### src/rtl/iq_buf_writer_pkg.sv
// Shared types and constants for the I/Q sample-buffer write controller.
// Used by iq_buf_writer; see that file for the OVF_CNT_EN build option.
package iq_buf_writer_pkg;

  localparam int AW_DEF     = 8;
  localparam int DW_DEF     = 16;
  localparam int HALF_WORDS = 128;
  localparam int H0         = 0;
  localparam int H1         = 1;

  typedef enum logic [1:0] {
    IDLE  = 2'd0,
    FILL  = 2'd1,
    STALL = 2'd2
  } state_t;

endpackage

### src/rtl/iq_buf_writer_if.sv
// Sample stream in / buffer write port out, bundled for iq_buf_writer.
// slave = the writer block, master = its environment.
interface iq_buf_writer_if #(
  parameter int AW = 8,
  parameter int DW = 16
) ();

  logic          in_valid;
  logic [DW-1:0] in_data;
  logic          wen;
  logic [AW-1:0] waddr;
  logic [DW-1:0] wdata;

  modport master (
    output in_valid,
    output in_data,
    input  wen,
    input  waddr,
    input  wdata
  );

  modport slave (
    input  in_valid,
    input  in_data,
    output wen,
    output waddr,
    output wdata
  );

endinterface

### src/rtl/iq_buf_writer.sv
// Ping-pong write controller for the 2^AW x DW I/Q sample buffer.
// Define OVF_CNT_EN to add the 16-bit saturating ovf_count port.
module iq_buf_writer
  import iq_buf_writer_pkg::*;
#(
  parameter int AW = AW_DEF,
  parameter int DW = DW_DEF
) (
  input  logic        clk,
  input  logic        rst_n,
  input  logic        enable,
  iq_buf_writer_if.slave bus,
  input  logic [1:0]  half_ack,
  input  logic        ovf_clr,
  output logic [1:0]  half_ready,
  output logic        irq,
`ifdef OVF_CNT_EN
  output logic [15:0] ovf_count,
`endif
  output logic        overflow
);

  localparam int HALF = 1 << (AW - 1);
  localparam logic [AW-1:0] OFS = AW'(HALF - 1);

  state_t        state, state_d;
  logic [AW-1:0] ptr, ptr_d;
  logic          do_wr;
  logic          drop;
  logic          at_base;
  logic          blocked;
  logic          wr_last;
  logic [1:0]    set_v;

  assign at_base = (ptr & OFS) == '0;
  assign blocked = at_base & half_ready[ptr[AW-1]];

  assign wr_last = bus.wen & ((bus.waddr & OFS) == OFS);
  assign set_v[H0] = wr_last & (bus.waddr[AW-1] == 1'b0);
  assign set_v[H1] = wr_last & (bus.waddr[AW-1] == 1'b1);

  always_comb begin
    state_d = state;
    ptr_d   = ptr;
    do_wr   = 1'b0;
    drop    = 1'b0;
    unique case (state)
      IDLE: begin
        if (enable) begin
          state_d = FILL;
          ptr_d   = '0;
        end
      end
      FILL, STALL: begin
        if (!enable) begin
          state_d = IDLE;
          ptr_d   = '0;
        end else if (blocked) begin
          state_d = STALL;
          drop    = bus.in_valid;
        end else begin
          // release is seen here, so a sample right after the ack is kept
          state_d = FILL;
          if (bus.in_valid) begin
            do_wr = 1'b1;
            ptr_d = ptr + 1'b1;
          end
        end
      end
      default: begin
        state_d = IDLE;
        ptr_d   = '0;
      end
    endcase
  end

  always_ff @(posedge clk or negedge rst_n) begin
    if (!rst_n) begin
      state <= IDLE;
      ptr   <= '0;
    end else begin
      state <= state_d;
      ptr   <= ptr_d;
    end
  end

  always_ff @(posedge clk or negedge rst_n) begin
    if (!rst_n) begin
      bus.wen   <= 1'b0;
      bus.waddr <= '0;
      bus.wdata <= '0;
    end else begin
      bus.wen <= do_wr;
      if (do_wr) begin
        bus.waddr <= ptr;
        bus.wdata <= bus.in_data;
      end
    end
  end

  // set beats a coincident ack on the same bit
  always_ff @(posedge clk or negedge rst_n) begin
    if (!rst_n) begin
      half_ready <= '0;
      irq        <= 1'b0;
    end else begin
      half_ready <= (half_ready & ~half_ack) | set_v;
      irq        <= |half_ready;
    end
  end

  always_ff @(posedge clk or negedge rst_n) begin
    if (!rst_n) begin
      overflow <= 1'b0;
    end else if (drop) begin
      overflow <= 1'b1;
    end else if (ovf_clr) begin
      overflow <= 1'b0;
    end
  end

`ifdef OVF_CNT_EN
  always_ff @(posedge clk or negedge rst_n) begin
    if (!rst_n) begin
      ovf_count <= '0;
    end else if (drop) begin
      if (ovf_clr) begin
        ovf_count <= 16'd1;
      end else if (ovf_count != 16'hFFFF) begin
        ovf_count <= ovf_count + 16'd1;
      end
    end else if (ovf_clr) begin
      ovf_count <= '0;
    end
  end
`endif

endmodule

### src/flat_wrapper.sv
// flat-port wrapper written by rule: the top's interface ports become plain ports
module iq_buf_writer_flat import iq_buf_writer_pkg::*;
#(
  parameter int AW = AW_DEF,
  parameter int DW = DW_DEF
)
  (clk, rst_n, enable, half_ack, ovf_clr, half_ready, irq, overflow, bus_in_valid, bus_in_data, bus_wen, bus_waddr, bus_wdata);
  iq_buf_writer_if #(.AW(AW), .DW(DW)) bus_i ();
  input  logic clk;
  input  logic rst_n;
  input  logic enable;
  input  logic [1:0] half_ack;
  input  logic ovf_clr;
  output logic [1:0] half_ready;
  output logic irq;
  output logic overflow;
  input wire logic [$bits(bus_i.in_valid)-1:0] bus_in_valid;
  input wire logic [$bits(bus_i.in_data)-1:0] bus_in_data;
  output wire logic [$bits(bus_i.wen)-1:0] bus_wen;
  output wire logic [$bits(bus_i.waddr)-1:0] bus_waddr;
  output wire logic [$bits(bus_i.wdata)-1:0] bus_wdata;
  assign bus_i.in_valid = bus_in_valid;
  assign bus_i.in_data = bus_in_data;
  assign bus_wen = bus_i.wen;
  assign bus_waddr = bus_i.waddr;
  assign bus_wdata = bus_i.wdata;
  iq_buf_writer #(.AW(AW), .DW(DW)) u_core (.clk(clk), .rst_n(rst_n), .enable(enable), .bus(bus_i), .half_ack(half_ack), .ovf_clr(ovf_clr), .half_ready(half_ready), .irq(irq), .overflow(overflow));
endmodule
### config.mk
export PLATFORM = ihp-sg13g2
export DESIGN_NAME = iq_buf_writer_flat
export DESIGN_NICKNAME = d
export VERILOG_FILES = /design/src/rtl/iq_buf_writer_pkg.sv /design/src/rtl/iq_buf_writer_if.sv /design/src/rtl/iq_buf_writer.sv /design/src/flat_wrapper.sv
export SDC_FILE = /design/constraint.sdc
export NUM_CORES = 1
export LEC_CHECK = 0
export ABC_AREA = 1
export BUFFER_PORTS_ARGS = -buffer_cell sg13g2_buf_4
export CAP_MARGIN = 20
export CORE_ASPECT_RATIO = 1.5
export CORE_UTILIZATION = 54
export CTS_BUF_LIST = sg13g2_buf_4
export CTS_CLUSTER_SIZE = 5
export DETAILED_ROUTE_END_ITERATION = 8
export PLACE_DENSITY = 0.79
export SYNTH_ARGS = -nofsm -noshare
export SYNTH_HDL_FRONTEND = slang
export SYNTH_SLANG_ARGS = --single-unit
### constraint.sdc
create_clock -name clk -period 1.5 [get_ports clk]
set_input_delay 0.45 -clock clk [delete_from_list [all_inputs] [get_ports clk]]
set_output_delay 0.45 -clock clk [all_outputs]
set_load 0.01 [all_outputs]
==> metrics.md <==
| Metric | Value |
|---|---|
| Syn. warnings | `1` |
| Crit path launch type | `input port` |
| Vias in the first global route | `1,454` |
| H-tree depth | `3` |
| Die extent in y | `132 µm` |
| Detailed Place HPWL | `4900 µm` |
| Min Hold Slack | `0.301 ns` |
| Max Clock Freq | `0.865 GHz` |
| LEAKAGE | `138 nW` |
| Die area | `13,200 µm²` |
| Synth area leader | `dfrbpq_1` |
| Switch Pwr | `0.000429 W` |
| Drt first pass iters | `4` |
| Post-route ant nets | `0` |
| Crit Path Max Fanout | `8` |
| Min-delay worst type | `flop to flop` |
| Top Ports | `52` |
| Pin count of the biggest net entering global routing | `9` |
| Area of the multi-input gates | `1180 µm²` |
| GRT Residual Overflow | `0` |
| Logic pwr share | `14.3%` |
| CP Class | `input port to flop` |
| Post-CTS Resized | `0` |
| TritonCTS clock tree | `built` |
| Max cap viols | `0` |
| Clk_skew | `0.00514 ns` |
| Cells after synthesis | `203` |
| Max-slew violations | `0` |
| CTS max path bufs | `2` |
| Setup Viol. Count Final | `0` |
| Minimum clock period | `1.16 ns` |
| Vias | `1,446` |
| Vias per cell | `5.22` |
| Core ar. | `6080 µm²` |
| Routability cong. | `0.484` |
| Area taken by flip-flops and latches | `1910 µm²` |
| CP endpoint kind | `flop` |
| Initial core utilization | `56.2%` |
| Design Power | `0.00239 W` |
| First-pass GRT wire length | `9470 µm` |
| DRC violations left | `0` |
| Tapcells | `0` |
| Root Driver | `buf_4` |
| Worst vdd ir | `5080 µV` |
| Post-Syn Area | `3420 µm²` |
| Synth-to-Final Area Change | `26.9%` |
| Max-fanout violation count | `0` |
| Port Buf Inserts | `51` |
| Clock transition at the registers of the reported paths | `0.04 ns` |
| Part of the power in registers | `66.9%` |
| Cell area after layout | `4330 µm²` |
| Metal4 routed WL | `165 µm` |
| DP Area | `4200 µm²` |
| Status | `complete, no violations` |
| Cell Int Power | `0.00196 W` |
| Share of layout cells above drive strength 1 | `40.8%` |
| Worst-margin pin slew | `0.230 ns` |
| PD cells | `551 nW/µm²` |
| Slew headroom | `90.8%` |
| FP Rows | `25` |
| Setup Fix Bufs, Post-CTS | `0` |
| Ys flop type | `dfrbpq_1` |
| Final hold violation count | `0` |
| Initial antenna violation count | `0` |
| Most frequent cells after synthesis | `dfrbpq_1 (39), nand2_1 (30), inv_1 (29), nand2_2 (25), o21ai_1 (22)` |
| Switching Fraction | `18.0%` |
| Starting DRT DRC Count | `80` |
| Die Span X | `99.9 µm` |
| CTS buffer count | `9` |
| Clk pwr share | `18.8%` |
| Most numerous cell in the Yosys netlist | `dfrbpq_1` |
| Flop2flop setup slack | `0.37 ns` |
| GRT Overall Usage | `6.71%` |
| Final worst-path cycle share | `77.0%` |
| # fillers | `294` |
| WL Metal3 | `2400 µm` |
| CTS Sinks | `39` |
| Worst-skew pair later-pin latency | `0.22 ns` |
| Wire per inst | `21.6 µm` |
| Worst Path Arrival | `1.26 ns` |
| Final WL | `5980 µm` |
| Post-synth top area share | `55.9%` |
| Metal2 WL | `3410 µm` |
| RSZ-0062 raised after global routing | `false` |
| Seq/Total Area, Yosys | `55.9%` |
| Yosys reg bits | `39` |
| N_diodes | `0` |
| Syn_nets | `226` |
| Synth Area per Inst | `16.8 µm²` |
| Nets | `301` |
| Data required, critical path | `1.60 ns` |
| Setup TNS | `0 ns` |
| Cts hold-fix bufs | `0` |
| Area contributors post-synth | `dfrbpq_1 (56%), nand2_2 (8.0%), nand2_1 (6.4%)` |
| Synth cell types | `20` |
logic make-up (layout without fill, tap and decap cells):
kind of cell	count (synthesis)	in the layout	share of synthesized area, %
compound gates	35	35	10.7
simple gates	88	88	23.3
flops	39	39	55.9
buf+inv	40	114	9.67
xor+xnor	1	1	0.425
state kept, by name, indices dropped and copies added, names as in the netlist:
name,cells
u_core.bus.wdata,16
u_core.bus.waddr,8
u_core.ptr,8
u_core.half_ready,2
u_core.state,2
u_core.bus.wen,1
u_core.irq,1
u_core.overflow,1
power groups by stage:
stage	clock network (W)	logic, W	registers (W)
after floorplan	0	0.000116	0.00163
after global placement	0	0.000342	0.00161
after detailed placement	0	0.000347	0.00162
after CTS	0.000459	0.000350	0.00160
after global routing	0.000499	0.000377	0.00161
final	0.000449	0.000341	0.00160
worst paths after layout:
| check | from | to | depth (start not counted) |
|---|---|---|---|
| max in group asynchronous | rst_n | u_core.half_ready[0]$_DFF_PN0_ | 2 |
| min | u_core.bus.wdata[4]$_DFFE_PN0P_ | u_core.bus.wdata[4]$_DFFE_PN0P_ | 2 |
| min in group asynchronous | rst_n | u_core.bus.waddr[2]$_DFFE_PN0P_ | 1 |
| min reg2reg | u_core.bus.wdata[4]$_DFFE_PN0P_ | u_core.bus.wdata[4]$_DFFE_PN0P_ | 2 |
| max | enable | u_core.ptr[7]$_DFFE_PN0P_ | 10 |
| max reg2reg | u_core.ptr[5]$_DFFE_PN0P_ | u_core.bus.wdata[10]$_DFFE_PN0P_ | 10 |
layout by cell type, fill, tap and decap left out, drive strengths merged:
master  Yosys  routed
xnor2       1       1
nand2      55      55
inv        35      36
nand3       5       5
nand4       3       3
dfrbpq     39      39
and2        1       1
a21oi      13      13
nand2b      2       2
buf         5      78
nor2       16      16
nor3        4       4
or2         1       1
nor2b       1       1
o21ai      22      22
stage by stage:
stage,std cells,util [%],worst slack (ns)
after floorplan,203,-,0.317
after global placement,267,69.1,0.140
after detailed placement,267,69.1,0.124
after CTS,277,71.3,0.350
after global routing,277,71.3,0.238
final,277,71.3,0.344
layout make-up:
class	instances	area share [%]
clock buffer	9	3.01
clock inverter	1	0.126
inverter	35	4.90
multi-input combinational	124	27.1
sequential	39	44.1
timing repair buffer	69	20.8
layer usage:
layer,global-route usage [%],part of all wire [%],vias to the layer above
Metal5,0,0,-
Metal2,18.6,57,605
Metal3,9.14,40,26
Metal4,0,2.8,0
Metal1,-,-,815
worst max-delay path: stages:
cell and delay, ns:
buf_4 0.07, inv_4 0.02, a21oi_2 0.07, nand2_2 0.10
buf_1 0.13, inv_1 0.09, nand2_2 0.10, nand2_2 0.10
nand2_1 0.07, nand2_1 0.05
Power figures use the tool's default switching activity.
